This design was run with modified .lib files in place of the original ASAP7 PDK's. Gate delays, capacitances and power were changed (see the excerpt below), so these are not the results of the original ASAP7. The PDK's .lef, .gds and wire RC files are unchanged.

**src/rtl/layer6_pkg.sv**
```systemverilog
// Shared constants and FSM state type for the layer6 activation buffer controller.
package layer6_pkg;

    localparam int L6_WORDS = 64;
    localparam int L6_AW    = 6;
    localparam int L6_DW    = 128;

    typedef enum logic {
        FILL = 1'b0,
        DONE = 1'b1
    } l6_state_e;

endpackage

```
**src/rtl/layer6_skid_buf.sv**
```systemverilog
// Two-entry fall-through FIFO on the read-data path; an empty buffer passes
// incoming data straight to the output so the SRAM read costs a single cycle.
module layer6_skid_buf #(
    parameter int W = 128
) (
    input  logic         CK,
    input  logic         RSTN,
    input  logic         in_valid,
    input  logic [W-1:0] in_data,
    output logic         out_valid,
    output logic [W-1:0] out_data,
    input  logic         out_ready,
    output logic [1:0]   count
);

    logic [W-1:0] head;
    logic [W-1:0] tail;
    logic [1:0]   cnt;
    logic         push;
    logic         pop;

    always_comb begin
        out_valid = (cnt != 2'd0) || in_valid;
        out_data  = '0;
        if (cnt != 2'd0) begin
            out_data = head;
        end else if (in_valid) begin
            out_data = in_data;
        end
        // Incoming data is stored unless it flows through to a ready consumer.
        push = in_valid && !((cnt == 2'd0) && out_ready);
        pop  = (cnt != 2'd0) && out_ready;
    end

    assign count = cnt;

    always_ff @(posedge CK or negedge RSTN) begin
        if (!RSTN) begin
            cnt  <= 2'd0;
            head <= '0;
            tail <= '0;
        end else begin
            case ({push, pop})
                2'b10: begin
                    if (cnt == 2'd0) begin
                        head <= in_data;
                    end else begin
                        tail <= in_data;
                    end
                    cnt <= cnt + 2'd1;
                end
                2'b01: begin
                    head <= tail;
                    cnt  <= cnt - 2'd1;
                end
                2'b11: begin
                    if (cnt == 2'd1) begin
                        head <= in_data;
                    end else begin
                        head <= tail;
                        tail <= in_data;
                    end
                end
                default: begin
                end
            endcase
        end
    end

endmodule

```
**src/rtl/layer6_buffer_ctrl.sv**
```systemverilog
// Layer6 activation buffer: fills 64 words through SRAM port A, serves reads via port B.
// Build option LAYER6_FWD_EN forwards a read of the word being written this cycle.
//
//   state | meaning
//   FILL  | accepting writes, wr_ptr counts words written
//   DONE  | all 64 words written, writes blocked until clear
module layer6_buffer_ctrl
    import layer6_pkg::*;
(
    input  logic             CK,
    input  logic             RSTN,
    input  logic             clear,
    input  logic             wr_valid,
    output logic             wr_ready,
    input  logic [L6_DW-1:0] wr_data,
    input  logic             rd_req_valid,
    output logic             rd_req_ready,
    input  logic [L6_AW-1:0] rd_req_addr,
    output logic             rd_valid,
    input  logic             rd_ready,
    output logic [L6_DW-1:0] rd_data,
    output logic             layer_done,
    output logic [L6_AW-1:0] sram_A,
    output logic [L6_AW-1:0] sram_B,
    output logic             sram_WEAN,
    output logic             sram_WEBN,
    output logic             sram_OEA,
    output logic             sram_OEB,
    output logic [L6_DW-1:0] sram_DIA,
    output logic [L6_DW-1:0] sram_DIB,
    input  logic [L6_DW-1:0] sram_DOB
);

    l6_state_e        state;
    logic [L6_AW:0]   wr_ptr;
    logic             wr_fire;
    logic             rd_fire;
    logic             fwd_hit;
    logic             addr_written;
    logic             credit_ok;
    logic             inflight_q;
    logic [1:0]       skid_cnt;
    logic [L6_DW-1:0] skid_in;

    assign wr_fire      = wr_valid && wr_ready;
    assign addr_written = {1'b0, rd_req_addr} < wr_ptr;
    // Reserve a skid slot for every read already issued to the SRAM.
    assign credit_ok    = (skid_cnt + {1'b0, inflight_q}) < 2'd2;
    assign rd_req_ready = (addr_written || fwd_hit) && credit_ok;
    assign rd_fire      = rd_req_valid && rd_req_ready;

    assign sram_A    = wr_ptr[L6_AW-1:0];
    assign sram_WEAN = !wr_fire;
    assign sram_OEA  = 1'b0;
    assign sram_DIA  = wr_data;
    assign sram_WEBN = 1'b1;
    assign sram_DIB  = '0;
    assign sram_OEB  = rd_fire && !fwd_hit;
    // Idle port B parks on the neighbour of the write address to avoid a collision.
    assign sram_B    = (rd_fire && !fwd_hit) ? rd_req_addr
                                             : {wr_ptr[L6_AW-1:1], ~wr_ptr[0]};

`ifdef LAYER6_FWD_EN
    logic             fwd_q;
    logic [L6_DW-1:0] fwd_data_q;

    assign fwd_hit = wr_fire && ({1'b0, rd_req_addr} == wr_ptr);
    assign skid_in = fwd_q ? fwd_data_q : sram_DOB;

    always_ff @(posedge CK or negedge RSTN) begin
        if (!RSTN) begin
            fwd_q      <= 1'b0;
            fwd_data_q <= '0;
        end else begin
            fwd_q <= rd_fire && fwd_hit;
            if (rd_fire && fwd_hit) begin
                fwd_data_q <= wr_data;
            end
        end
    end
`else
    assign fwd_hit = 1'b0;
    assign skid_in = sram_DOB;
`endif

    always_ff @(posedge CK or negedge RSTN) begin
        if (!RSTN) begin
            inflight_q <= 1'b0;
        end else begin
            inflight_q <= rd_fire;
        end
    end

    always_ff @(posedge CK or negedge RSTN) begin
        if (!RSTN) begin
            state      <= FILL;
            wr_ptr     <= '0;
            wr_ready   <= 1'b0;
            layer_done <= 1'b0;
        end else if (clear) begin
            // A write coinciding with clear still lands in the SRAM but is not counted.
            state      <= FILL;
            wr_ptr     <= '0;
            wr_ready   <= 1'b1;
            layer_done <= 1'b0;
        end else begin
            case (state)
                FILL: begin
                    wr_ready   <= 1'b1;
                    layer_done <= 1'b0;
                    if (wr_fire) begin
                        wr_ptr <= wr_ptr + 7'd1;
                        if (wr_ptr == 7'(L6_WORDS - 1)) begin
                            state      <= DONE;
                            wr_ready   <= 1'b0;
                            layer_done <= 1'b1;
                        end
                    end
                end
                DONE: begin
                    wr_ready   <= 1'b0;
                    layer_done <= 1'b1;
                end
                default: begin
                    state <= FILL;
                end
            endcase
        end
    end

    layer6_skid_buf #(
        .W(L6_DW)
    ) u_skid (
        .CK        (CK),
        .RSTN      (RSTN),
        .in_valid  (inflight_q),
        .in_data   (skid_in),
        .out_valid (rd_valid),
        .out_data  (rd_data),
        .out_ready (rd_ready),
        .count     (skid_cnt)
    );

endmodule

```
**config.mk**
```make
export PLATFORM = asap7
export DESIGN_NAME = layer6_buffer_ctrl
export DESIGN_NICKNAME = d
export VERILOG_FILES = /design/src/rtl/layer6_pkg.sv /design/src/rtl/layer6_skid_buf.sv /design/src/rtl/layer6_buffer_ctrl.sv
export SDC_FILE = /design/constraint.sdc
export NUM_CORES = 1
export LEC_CHECK = 0
export BUFFER_PORTS_ARGS = -buffer_cell BUFx3_ASAP7_75t_R
export CORE_ASPECT_RATIO = 2
export CORE_UTILIZATION = 48
export CORNER = TC
export CTS_CLUSTER_SIZE = 10
export DETAILED_ROUTE_END_ITERATION = 8
export PLACE_DENSITY = 0.84
export SETUP_SLACK_MARGIN = 15.0
export SYNTH_ARGS = -nofsm -noshare
export SYNTH_HDL_FRONTEND = slang
export SYNTH_SLANG_ARGS = --single-unit
export TC_NLDM_LIB_FILES = /design/modified/asap7sc7p5t_AO_RVT_TT_nldm_211120.lib /design/modified/asap7sc7p5t_INVBUF_RVT_TT_nldm_220122.lib /design/modified/asap7sc7p5t_OA_RVT_TT_nldm_211120.lib /design/modified/asap7sc7p5t_SIMPLE_RVT_TT_nldm_211120.lib /design/modified/asap7sc7p5t_SEQ_RVT_TT_nldm_220123.lib
```
**constraint.sdc**
```tcl
# times in ps, capacitances in fF
create_clock -name CK -period 660 [get_ports CK]
set_clock_uncertainty 15 [all_clocks]
set_input_delay 66 -clock CK [delete_from_list [all_inputs] [get_ports CK]]
set_output_delay 66 -clock CK [all_outputs]
set_load 2 [all_outputs]
```
**asap7_excerpts/config.mk**
```make
# From asap7/config.mk (excerpt)
# The design's config.mk overrides what is set with ?=.
export DONT_USE_CELLS          = *x1p*_ASAP7* *xp*_ASAP7*
export DONT_USE_CELLS          += SDF* ICG*
export IO_PLACER_H             ?= M4
export IO_PLACER_V             ?= M5
export MIN_ROUTING_LAYER       ?= M2
export MIN_CLK_ROUTING_LAYER   ?= M4
export MAX_ROUTING_LAYER       ?= M7
```
**asap7_excerpts/tech.lef**
```lef
# From asap7/lef/asap7_tech_1x_201209.lef (excerpt)
LAYER M2
  TYPE ROUTING ;
  DIRECTION HORIZONTAL ;
  WIDTH 0.018 ;
  PITCH 0.045 0.036 ;
END M2
LAYER M3
  TYPE ROUTING ;
  DIRECTION VERTICAL ;
  PITCH 0.036 ;
  WIDTH 0.018 ;
END M3
LAYER M4
  TYPE ROUTING ;
  DIRECTION HORIZONTAL ;
  PITCH 0.048 ;
  WIDTH 0.024 ;
END M4
LAYER M5
  TYPE ROUTING ;
  DIRECTION VERTICAL ;
  PITCH 0.048 ;
  WIDTH 0.024 ;
END M5
LAYER M6
  TYPE ROUTING ;
  DIRECTION HORIZONTAL ;
  PITCH 0.064 ;
  WIDTH 0.032 ;
END M6
LAYER M7
  TYPE ROUTING ;
  DIRECTION VERTICAL ;
  PITCH 0.064 ;
  WIDTH 0.032 ;
  TYPE ROUTING ;
  DIRECTION VERTICAL ;
END M7
# From asap7/lef/asap7sc7p5t_28_R_1x_220121a.lef (excerpt)
SITE asap7sc7p5t
  CLASS CORE ;
  SIZE 0.054 BY 0.270 ;
END asap7sc7p5t
```
**asap7_excerpts/setRC.tcl**
```tcl
# From asap7/setRC.tcl (excerpt)
# kohm/um and fF/um, for estimates until the routed wires are extracted.
set_layer_rc -layer M2 -resistance 4.62311E-02 -capacitance 1.84542E-01
set_layer_rc -layer M3 -resistance 3.63251E-02 -capacitance 1.53955E-01
set_layer_rc -layer M4 -resistance 2.03083E-02 -capacitance 1.89434E-01
set_layer_rc -layer M5 -resistance 1.93005E-02 -capacitance 1.71593E-01
set_layer_rc -layer M6 -resistance 1.18619E-02 -capacitance 1.76146E-01
set_layer_rc -layer M7 -resistance 1.25311E-02 -capacitance 1.47030E-01
set_wire_rc -signal -resistance 3.23151E-02 -capacitance 1.73323E-01
set_wire_rc -clock -resistance 5.13971E-02 -capacitance 1.44549E-01
```
**asap7_excerpts/modified/cells.lib**
```liberty
/* Modified .lib (not the original ASAP7 values) */
/* An excerpt, not the whole library; the values are the modified ones that the flow read. It holds,
   for a selection of cell families, the type with the most instances after synthesis. It also
   covers part of the worst setup path after layout. Some of that path's arcs have their delay
   table, with only the index points near the path's slews and loads. Of an arc's conditions, only
   those that set its delay on the path are kept. The other tables are samples, cut to their first
   index points. All files have the units and conditions of the first. Other cells, attributes and
   tables are omitted. */
/* /design/modified/asap7sc7p5t_AO_RVT_TT_nldm_211120.lib (modified) */
library (asap7sc7p5t_AO_RVT_TT_nldm_211120) {
  delay_model : table_lookup;
  capacitive_load_unit (1,ff);
  leakage_power_unit : "1pW";
  time_unit : "1ps";
  voltage_unit : "1V";
  input_threshold_pct_fall : 50;
  input_threshold_pct_rise : 50;
  nom_voltage : 0.7;
  output_threshold_pct_fall : 50;
  output_threshold_pct_rise : 50;
  slew_lower_threshold_pct_fall : 10;
  slew_lower_threshold_pct_rise : 10;
  slew_upper_threshold_pct_fall : 90;
  slew_upper_threshold_pct_rise : 90;
  lu_table_template (delay_template_7x7_x1) {
    variable_1 : input_net_transition;
    variable_2 : total_output_net_capacitance;
  }
  power_lut_template (power_template_7x7_x1) {
    variable_1 : input_transition_time;
    variable_2 : total_output_net_capacitance;
  }
  cell (AO21x1_ASAP7_75t_R) {
    area : 0.08748;
    leakage_power () {
      value : 97.0664;
    }
    pin (Y) {
      direction : output;
      function : "(A1 * A2) + (B)";
      timing () {
        related_pin : "A1";
        timing_sense : positive_unate;
        timing_type : combinational;
        cell_rise (delay_template_7x7_x1) {
          index_1 ("5, 10, 20");
          index_2 ("0.72, 1.44, 2.88");
          values ( \
            "24.9062, 29.7946, 38.6774", \
            "26.5611, 31.4472, 40.3219", \
            "29.601, 34.4923, 43.385" \
          );
        }
      }
      internal_power () {
        related_pin : "B";
        when : "(!A1 * !A2)";
        rise_power (power_template_7x7_x1) {
          index_1 ("5, 10");
          index_2 ("0.72, 1.44");
          values ( \
            "0.136447, 0.14192", \
            "0.130831, 0.135995" \
          );
        }
      }
    }
    pin (A1) {
      direction : input;
      capacitance : 0.767314;
    }
    pin (A2) {
      direction : input;
      capacitance : 0.786628;
    }
    pin (B) {
      direction : input;
      capacitance : 0.787617;
    }
  }
}
/* /design/modified/asap7sc7p5t_INVBUF_RVT_TT_nldm_220122.lib (modified) */
library (asap7sc7p5t_INVBUF_RVT_TT_nldm_211120) {
  lu_table_template (delay_template_7x7_x1) {
    variable_1 : input_net_transition;
    variable_2 : total_output_net_capacitance;
  }
  power_lut_template (power_template_7x7_x1) {
    variable_1 : input_transition_time;
    variable_2 : total_output_net_capacitance;
  }
  cell (BUFx2_ASAP7_75t_R) {
    area : 0.0729;
    leakage_power () {
      value : 88.6769;
    }
    pin (Y) {
      direction : output;
      function : "A";
      internal_power () {
        related_pin : "A";
        rise_power (power_template_7x7_x1) {
          index_1 ("5, 10");
          index_2 ("1.44, 2.88");
          values ( \
            "0.179007, 0.187567", \
            "0.175252, 0.183102" \
          );
        }
      }
    }
    pin (A) {
      direction : input;
      capacitance : 0.523593;
    }
  }
  cell (BUFx3_ASAP7_75t_R) {
    area : 0.08748;
    pin (Y) {
      direction : output;
      function : "A";
      timing () {
        related_pin : "A";
        timing_sense : positive_unate;
        timing_type : combinational;
        cell_fall (delay_template_7x7_x1) {
          index_1 ("10, 20, 40");
          index_2 ("1.44, 2.88, 5.76");
          values ( \
            "23.0995, 25.9137, 30.6477", \
            "27.7484, 30.5379, 35.2457", \
            "35.568, 38.5026, 43.3666" \
          );
        }
      }
    }
    pin (A) {
      direction : input;
      capacitance : 0.616998;
    }
  }
  cell (BUFx6f_ASAP7_75t_R) {
    area : 0.1458;
    pin (Y) {
      direction : output;
      function : "A";
      timing () {
        related_pin : "A";
        timing_sense : positive_unate;
        timing_type : combinational;
        cell_rise (delay_template_7x7_x1) {
          index_1 ("40, 80, 160");
          index_2 ("46.08, 92.16");
          values ( \
            "69.2163, 108.113", \
            "78.0813, 116.908", \
            "89.8909, 128.785" \
          );
        }
      }
    }
    pin (A) {
      direction : input;
      capacitance : 1.17881;
    }
  }
  cell (INVx1_ASAP7_75t_R) {
    area : 0.04374;
    leakage_power () {
      value : 55.7631;
    }
    pin (Y) {
      direction : output;
      function : "!A";
      timing () {
        related_pin : "A";
        timing_sense : negative_unate;
        timing_type : combinational;
        cell_rise (delay_template_7x7_x1) {
          index_1 ("5, 10, 20");
          index_2 ("0.72, 1.44, 2.88");
          values ( \
            "9.80815, 13.9746, 22.1172", \
            "12.3531, 16.4946, 24.5843", \
            "16.4623, 21.6814, 30.0537" \
          );
        }
      }
    }
    pin (A) {
      direction : input;
      capacitance : 0.880298;
    }
  }
}
/* /design/modified/asap7sc7p5t_OA_RVT_TT_nldm_211120.lib (modified) */
library (asap7sc7p5t_OA_RVT_TT_nldm_211120) {
  lu_table_template (delay_template_7x7_x1) {
    variable_1 : input_net_transition;
    variable_2 : total_output_net_capacitance;
  }
  cell (OA211x2_ASAP7_75t_R) {
    area : 0.11664;
    leakage_power () {
      value : 141.017;
    }
    pin (Y) {
      direction : output;
      function : "(A1 * B * C) + (A2 * B * C)";
    }
    pin (A1) {
      direction : input;
      capacitance : 0.639401;
    }
    pin (A2) {
      direction : input;
      capacitance : 0.677149;
    }
    pin (B) {
      direction : input;
      capacitance : 0.515894;
    }
    pin (C) {
      direction : input;
      capacitance : 0.529835;
    }
  }
  cell (OAI21x1_ASAP7_75t_R) {
    area : 0.11664;
    pin (Y) {
      direction : output;
      function : "(!A1 * !A2) + (!B)";
      timing () {
        related_pin : "B";
        timing_sense : negative_unate;
        timing_type : combinational;
        when : "(!A1 * A2)";
        cell_fall (delay_template_7x7_x1) {
          index_1 ("10, 20, 40");
          index_2 ("0.72, 1.44");
          values ( \
            "8.83387, 10.6943", \
            "11.1762, 13.5057", \
            "14.3807, 17.4992" \
          );
        }
      }
    }
    pin (A1) {
      direction : input;
      capacitance : 1.45724;
    }
    pin (A2) {
      direction : input;
      capacitance : 1.24777;
    }
    pin (B) {
      direction : input;
      capacitance : 1.6384;
    }
  }
}
/* /design/modified/asap7sc7p5t_SIMPLE_RVT_TT_nldm_211120.lib (modified) */
library (asap7sc7p5t_SIMPLE_RVT_TT_nldm_211120) {
  lu_table_template (delay_template_7x7_x1) {
    variable_1 : input_net_transition;
    variable_2 : total_output_net_capacitance;
  }
  cell (AND2x2_ASAP7_75t_R) {
    area : 0.08748;
    leakage_power () {
      value : 148.288;
    }
    pin (Y) {
      direction : output;
      function : "(A * B)";
      timing () {
        related_pin : "A";
        timing_sense : positive_unate;
        timing_type : combinational;
        cell_rise (delay_template_7x7_x1) {
          index_1 ("5, 10, 20");
          index_2 ("1.44, 2.88, 5.76");
          values ( \
            "22.5648, 26.7258, 33.955", \
            "23.9714, 28.1198, 35.3769", \
            "26.6522, 30.7934, 38.032" \
          );
        }
      }
    }
    pin (A) {
      direction : input;
      capacitance : 0.676656;
    }
    pin (B) {
      direction : input;
      capacitance : 0.736851;
    }
  }
  cell (NAND2x1_ASAP7_75t_R) {
    area : 0.08748;
    leakage_power () {
      value : 87.5861;
    }
    pin (Y) {
      direction : output;
      function : "(!A) + (!B)";
      timing () {
        related_pin : "A";
        timing_sense : negative_unate;
        timing_type : combinational;
        cell_rise (delay_template_7x7_x1) {
          index_1 ("40, 80, 160");
          index_2 ("2.88, 5.76, 11.52");
          values ( \
            "49.8251, 67.7685, 102.76", \
            "68.1258, 90.4377, 126.522", \
            "93.8818, 124.757, 171.776" \
          );
        }
      }
    }
    pin (A) {
      direction : input;
      capacitance : 1.30704;
    }
    pin (B) {
      direction : input;
      capacitance : 1.30724;
    }
  }
  cell (NOR2x1_ASAP7_75t_R) {
    area : 0.08748;
    leakage_power () {
      value : 68.1121;
    }
    pin (Y) {
      direction : output;
      function : "(!A * !B)";
      timing () {
        related_pin : "A";
        timing_sense : negative_unate;
        timing_type : combinational;
        cell_rise (delay_template_7x7_x1) {
          index_1 ("5, 10, 20");
          index_2 ("0.72, 1.44, 2.88");
          values ( \
            "9.30614, 12.1194, 17.6615", \
            "10.8138, 13.6492, 19.2202", \
            "13.2076, 16.3627, 21.9635" \
          );
        }
      }
    }
    pin (A) {
      direction : input;
      capacitance : 1.37186;
    }
    pin (B) {
      direction : input;
      capacitance : 1.39354;
    }
  }
  cell (OR3x1_ASAP7_75t_R) {
    area : 0.08748;
    leakage_power () {
      value : 74.0899;
    }
    pin (Y) {
      direction : output;
      function : "(A) + (B) + (C)";
      timing () {
        related_pin : "C";
        timing_sense : positive_unate;
        timing_type : combinational;
        cell_rise (delay_template_7x7_x1) {
          index_1 ("80, 160, 320");
          index_2 ("1.44, 2.88");
          values ( \
            "54.8812, 64.5821", \
            "68.1651, 78.0501", \
            "84.5793, 94.8129" \
          );
        }
      }
    }
    pin (A) {
      direction : input;
      capacitance : 0.721641;
    }
    pin (B) {
      direction : input;
      capacitance : 0.674736;
    }
    pin (C) {
      direction : input;
      capacitance : 0.675085;
    }
  }
  cell (TIEHIx1_ASAP7_75t_R) {
    area : 0.04374;
    leakage_power () {
      value : 0.63132;
    }
    pin (H) {
      direction : output;
      function : "1";
    }
  }
  cell (XOR2x2_ASAP7_75t_R) {
    area : 0.16038;
    leakage_power () {
      value : 196.222;
    }
    pin (Y) {
      direction : output;
      function : "(A * !B) + (!A * B)";
      timing () {
        related_pin : "A";
        timing_sense : positive_unate;
        timing_type : combinational;
        when : "!B";
        cell_rise (delay_template_7x7_x1) {
          index_1 ("5, 10, 20");
          index_2 ("1.44, 2.88");
          values ( \
            "22.1734, 25.9339", \
            "23.3346, 27.0925", \
            "25.4876, 29.2281" \
          );
        }
      }
    }
    pin (A) {
      direction : input;
      capacitance : 0.90242;
    }
    pin (B) {
      direction : input;
      capacitance : 0.95259;
    }
  }
}
/* /design/modified/asap7sc7p5t_SEQ_RVT_TT_nldm_220123.lib (modified) */
library (asap7sc7p5t_SEQ_RVT_TT_nldm_220123) {
  lu_table_template (delay_template_7x7) {
    variable_1 : input_net_transition;
    variable_2 : total_output_net_capacitance;
  }
  power_lut_template (passive_power_template_7x1) {
    variable_1 : input_transition_time;
  }
  cell (DFFASRHQNx1_ASAP7_75t_R) {
    area : 0.37908;
    leakage_power () {
      value : 216.416;
    }
    pin (QN) {
      direction : output;
      function : "IQN";
      timing () {
        related_pin : "CLK";
        timing_sense : non_unate;
        timing_type : rising_edge;
        cell_fall (delay_template_7x7) {
          index_1 ("5, 10, 20");
          index_2 ("2.88, 5.76");
          values ( \
            "94.1025, 112.903", \
            "96.5236, 115.324", \
            "101.229, 120.033" \
          );
        }
      }
    }
    pin (CLK) {
      direction : input;
      capacitance : 0.481415;
      internal_power () {
        when : "(!D * !RESETN * !SETN * !QN)";
        rise_power (passive_power_template_7x1) {
          index_1 ("5, 10, 20");
          values ( \
            "0.320417, 0.31693, 0.311074" \
          );
        }
      }
    }
    pin (D) {
      direction : input;
      capacitance : 0.584146;
    }
    pin (RESETN) {
      direction : input;
      capacitance : 0.769382;
    }
    pin (SETN) {
      direction : input;
      capacitance : 1.12263;
    }
    ff (IQN,IQNN) {
      clear : "!SETN";
      clocked_on : "CLK";
      next_state : "!D";
      preset : "!RESETN";
    }
  }
}
```
Results with the modified .lib:
# Word-level counts from Yosys, hierarchy flattened
# Index checks and enable logic that the tools add are counted.
# word_totals
wordCells	66
output_inout_bits	404
inputBits	268
register_bits	269
# op_classes
bitwise_logic	2
muxes	23
order_cmp	2
addsub	4
n_eq_ne	9
reduce_logical	18
# ops
cell	n
$mux 128	6
$pmux 128 s3	1
$pmux 128 s2	1
$mux 7	3
$mux 1	8
$reduce_bool 2->1	4
$add 7x1->7 const B	1
$eq 7x6->1 const B	1
$lt 6x7->1	1
$logic_and 1x1->1	6
$mux 6	1
$ne 2x2->1 const B	3
$eq 2x1->1 const B	2
$eq 2x2->1 const B	2
$pmux 1 s2	2
$pmux 2 s2	1
$reduce_and 2->1	2
$reduce_and 3->1	1
$reduce_bool 3->1	1
$add 2x1->2	1
$add 2x1->2 const B	1
$logic_not 1->1	2
$logic_not 2->1	1
$lt 2x2->1 const B	1
other kinds (4)	5

# Longest topological paths before layout
# depth
ltp_word	7
depth_mapped	8
ltp_nobuf	5

# Modules after synthesis
# A second synthesis with hierarchy kept.
# unflattened
cells_unflattened	1643
hier_area_um2	231.355
# modules_own_cells
module	instances	seq_area_each_um2	area_each_um2	cells_each
layer6_skid_buf	1	97.803	201.058	1294
layer6_buffer_ctrl	1	3.791	30.297	349

# Worst setup path after synthesis
# Ideal clock, no wire load.
# synth_path
path_type	register to output
from	register u_skid.cnt[0], in the netlist u_skid.count[0]
to	output sram_B[0]
arrival_time_ps	380.2
stages_incl_launch_ff	7
path_buffers	1
t_required_ps	579.0
slack_ps	198.8
path_cell_list	DFFASRHQNx1 BUFx6f OR3x1 AO221x1 AO31x2 INVx4 AO21x1
# synth_between
elab_chain_len	5
# synth_lines
item	line	text
start, declared	layer6_skid_buf.sv:18	logic [1:0] cnt;
start signal, assigned	layer6_skid_buf.sv:50	cnt <= cnt + 2'd1;
start signal, assigned	layer6_skid_buf.sv:54	cnt <= cnt - 2'd1;
$add 2x1->2	layer6_buffer_ctrl.sv:48	assign credit_ok = (skid_cnt + {1'b0, inflight_q}) < 2'd2;
$lt 2x2->1	layer6_buffer_ctrl.sv:48	
$logic_and 1x1->1	layer6_buffer_ctrl.sv:49	assign rd_req_ready = (addr_written || fwd_hit) && credit_ok;
$logic_and 1x1->1	layer6_buffer_ctrl.sv:50	assign rd_fire = rd_req_valid && rd_req_ready;
net sram_OEB	layer6_buffer_ctrl.sv:28	output logic sram_OEB,
$mux 6	layer6_buffer_ctrl.sv:60	assign sram_B = (rd_fire && !fwd_hit) ? rd_req_addr
end, declared	layer6_buffer_ctrl.sv:24	output logic [L6_AW-1:0] sram_B,
# The timed path passes the listed nets, and every way through them passes these cells.

# Worst setup path in the final report
# layout_path
from	register u_skid.cnt[1], in the netlist u_skid.count[1]
to	output rd_data[11]
# layout_between
elab_chain_len	2
# layout_lines
item	line	text
$reduce_bool 2->1	layer6_skid_buf.sv:25	if (cnt != 2'd0) begin
$mux 128	layer6_skid_buf.sv:25	
end, declared	layer6_buffer_ctrl.sv:21	output logic [L6_DW-1:0] rd_data,
# Every way passes these cells.

# Use of the excerpt's cells after synthesis
# synth_cells_by_type
cell	n	total_area_um2
AO21x1	438	38.316
BUFx2	398	29.014
DFFASRHQNx1	268	101.593
INVx1	229	10.016
AND2x2	180	15.746
OR3x1	48	4.199
OA211x2	45	5.249
OAI21x1	44	5.132
NOR2x1	42	3.674
BUFx3	9	0.787
NAND2x1	9	0.787
BUFx6f	4	0.583
XOR2x2	2	0.321
TIEHIx1	1	0.044
other types (20)	252	24.130
total	1969	239.593

# Worst setup path after layout, arc by arc
# Extracted parasitics: loads include the wires, and delays are computed at the effective capacitance, not at the whole load.
# layout_path_start
path_type	register to output
launch_clk_at_ps	124.4
# layout_arcs
cell	pins	edge_in_out	input_wire_delay_ps	input_slew_ps	fanout	load_cap_fF	cell_delay_ps	t_out_ps
DFFASRHQNx1	CLK to QN	rise to fall	0.0	14.7	4	3.81	104.6	228.9
NAND2x1	A to Y	fall to rise	0.2	63.7	5	6.18	83.5	312.7
BUFx6f	A to Y	rise to rise	0.6	108.0	63	61.11	65.8	379.1
OR3x1	C to Y	rise to rise	62.5	225.6	1	1.85	77.6	519.2
OAI21x1	B to Y	rise to fall	0.2	37.7	1	1.30	16.4	535.8
BUFx3	A to Y	fall to fall	0.2	17.9	1	2.10	28.0	564.0
# layout_path_end
arrival_time_ps	564.2
t_required_ps	579.0
slack_ps	14.8

Results with the modified .lib:
==> flow_metrics.py <==
metrics = {
    "floorplan": {
        "std_cell_rows": 116,
        "die_x_um": 17.80,
        "initial_core_util_pct": 48.51,
        "die_area_um2": 597.9,
        "coreArea_um2": 493.9,
        "die_h_um": 33.59,
        "io_pins": 672,
    },
    "power": {
        "comb_power_share_pct": 46.6,
        "ir_drop_mv": 4.774,
        "finalPower_mw": 2.978,
        "p_leak_nw": 180.6,
        "p_per_area_mw_per_mm2": 10030,
        "p_switching_mw": 1.020,
        "power_frac_seq_pct": 36.4,
        "p_int_mw": 1.958,
        "p_sw_share_pct": 34.24,
        "clock_power_share_pct": 17.1,
    },
    "worst_setup_path": {
        "crit_path_max_incr_delay_ps": 105,
        "worstPathRequired_ps": 579,
        "cp_top_family": "simple AND/OR/NAND/NOR gates",
        "setup.worst_path.class": "flop to output pin",
        "path_cells": "NAND2x1 -> BUFx6f -> OR3x1 -> OAI21x1 -> BUFx3",
        "worstSetupEndpoint": "rd_data[11]",
        "cp-startpoint": "u_skid.count[1]$_DFFE_PN0P_",
        "cp.depth": 5,
        "worstReg2RegEnd": "u_skid.head[107]$_DFFE_PN0P_",
        "reg2reg_depth": 8,
        "ff2ff_setup_slack_ps": 96,
        "critPathBufInv": 2,
        "crit_arrival_ps": 564,
        "cp-start-kind": "flop",
        "cp-end-kind": "output pin",
        "r2r_start": "u_skid.count[1]$_DFFE_PN0P_",
        "crit_path_top_delay_cell": "DFFASRHQNx1",
        "crit_fanout": 63,
    },
    "drt": {
        "antenna_left": 0,
        "dr.pass1.iters": 4,
        "initialDrtViolationCount": 464,
        "vias": 19650,
        "viasPerCell": 6.881,
        "wirelength_um": 6383,
        "drcViolationCount": 0,
        "wire_per_inst_um": 2.235,
    },
    "placement": {
        "dp_cells": 2514,
        "io_buffer_count": 285,
        "hpwlAfterDp_um": 4226,
        "dp_worst_setup_slack_ps": 99.55,
        "gp_congestion": 0.5587,
    },
    "cts": {
        "clockBufferDepth": 3,
        "tritoncts": "built",
        "root_buffer": "BUFx8",
        "cts_sinks": 268,
        "cts.htree.levels": 1,
        "cts_inserted_buffers": 30,
        "clkTransAtPathRegs_ps": 16,
        "clk_latency_ps": 127,
    },
    "timing": {
        "fin_crit_sh_pct": 97.76,
        "rsz0062_at_grt": "true",
        "period_needed_ps": 645.2,
        "totalNegativeSetupSlack_ps": 0,
        "max_slew_margin_pct": 4.027,
        "worst_slew_pin_slew_ps": 307.1,
        "hold_ws_ps": 7.727,
        "setup_viol": 0,
        "fmax_mhz": 1550,
        "slew_viol_final": 0,
        "setup_slack_ps": 14.80,
        "finalHoldViolations": 0,
    },
    "logic_synthesis": {
        "synthTopCellsByCount": "AO21x1, BUFx2, DFFASRHQNx1, INVx1, AND2x2",
        "netlist-cell-type-count": 34,
        "seq_area_frac_synth_pct": 42.40,
        "synth_area_um2": 239.6,
        "synth_flop_cell": "DFFASRHQNx1",
        "ys_warn_count": 1,
        "ys_async_sr_fraction_pct": 100.0,
        "post-synth-top-area-fraction_pct": 42.40,
        "syn_inst": 1969,
        "syn_area_per_cell_um2": 0.1217,
        "synth_area_leaders": "DFFASRHQNx1, AO21x1, BUFx2",
        "yosys_register_bits": 268,
        "synth.most_common_cell": "AO21x1",
        "synth_top_area_cell": "DFFASRHQNx1",
    },
    "hold_path": {
        "min_path_type": "input pin to flop",
    },
    "cells_and_area": {
        "nets": 2892,
        "area_growth_pct": 23.92,
        "n_fill_cell": 2207,
        "drive_above_1_share_pct": 35.14,
        "diodes": 0,
        "fin_cells": 2856,
    },
    "run": {
        "drv_cap": 0,
    },
    "global_route": {
        "grt_pass1_wl_um": 9822,
        "grt_pass1_vias": 18730,
        "grt_max_degree": 129,
        "track_usage_pct": 12.56,
        "overflow": 0,
    },
    "status": {
        "status": "completed",
    },
}
## worst min-delay path by stage
stage	startpoint	endpoint	slack, ps	cells past startpoint
after CTS	sram_DOB[82]	u_skid.head[82]$_DFFE_PN0P_	0.2	4
after floorplan	RSTN	inflight_q$_DFF_PN0_	21	0
final	sram_DOB[81]	u_skid.head[81]$_DFFE_PN0P_	8	4
after global placement	RSTN	u_skid.head[16]$_DFFE_PN0P_	73	1
after detailed placement	RSTN	u_skid.head[10]$_DFFE_PN0P_	72	1
after global routing	sram_DOB[122]	u_skid.head[122]$_DFFE_PN0P_	2	4
## final cells by class
cell class / count / area, um^2 / share of cell area, %
timing repair buffer: 640 / 54.15 / 18.24
clock buffer: 32 / 9.623 / 3.241
tap: 232 / 6.765 / 2.279
multi-input combinational: 1053 / 97.03 / 32.68
tie: 398 / 17.41 / 5.864
sequential: 268 / 101.6 / 34.22
inverter: 233 / 10.32 / 3.477
## cell usage in the layout (no fill, tap or decap), drive strengths merged
cell type    n
OR2          5
OA21         6
AOI221       1
OA211       45
NOR2        42
DFFASRHQN  268
AO31         1
AO221        2
XNOR2        2
AND2       181
XOR2         2
TIELO      129
INV        233
OR4          3
AOI21       42
OR3         48
BUF        672
OAI21       44
AND3       179
OA22         1
AO222        1
NAND2        9
OR5          1
AO21       438
TIEHI      269
## worst min-delay path, cell delays in order
cell and delay, ps:
BUFx2 19, BUFx3 23, AO21x1 31, AO21x1 31
## per-layer routing
metal  vias up  track usage, %  wire length (um)
M1        7041               -                 -
M2       10380           24.48              1853
M3        1733           27.09              3187
M4         441           4.034               862
M5          36           4.697               377
M6          22         0.02081                 3
M7           -           1.633                99
## timing repair
action,CTS,global route
setup buffers,6,0
pin swaps,1,0
endpoints found under the hold margin,389,0
hold buffers,302,0
cloned,1,0
endpoints found under the setup margin,17,11
## logic make-up (layout without fill, tap and decap cells)
family,after synthesis,in the layout,share of synthesized area (%)
XOR/XNOR,4,4,0.2738
buffers and inverters,646,905,17.07
AO/OA/AOI/OAI,581,581,23.06
other,2,398,0.03651
AND/OR/NAND/NOR,468,468,17.15
flip-flops,268,268,42.40
## power groups by stage
stage,Clock [mW],Sequential [mW],Combinational [mW]
final,0.509,1.08,1.39
after global routing,0.529,1.09,1.44
after CTS,0.514,1.08,1.38
after detailed placement,0,1.09,1.31
after global placement,0,1.09,1.29
after floorplan,0,1.08,1.08
## metrics by stage
step	util [%]	instance area, um^2
final	60.12	296.9
after global placement	53.46	264.0
after floorplan	-	256.9
after detailed placement	53.46	264.0
after global routing	60.12	296.9
after CTS	60.03	296.5
## flip-flops by register name, indices dropped and copies added, names as in the netlist
signal,cells
u_skid.head,128
u_skid.tail,128
wr_ptr,7
u_skid.count,2
inflight_q,1
layer_done,1
wr_ready,1
Power figures use the tool's default switching activity.
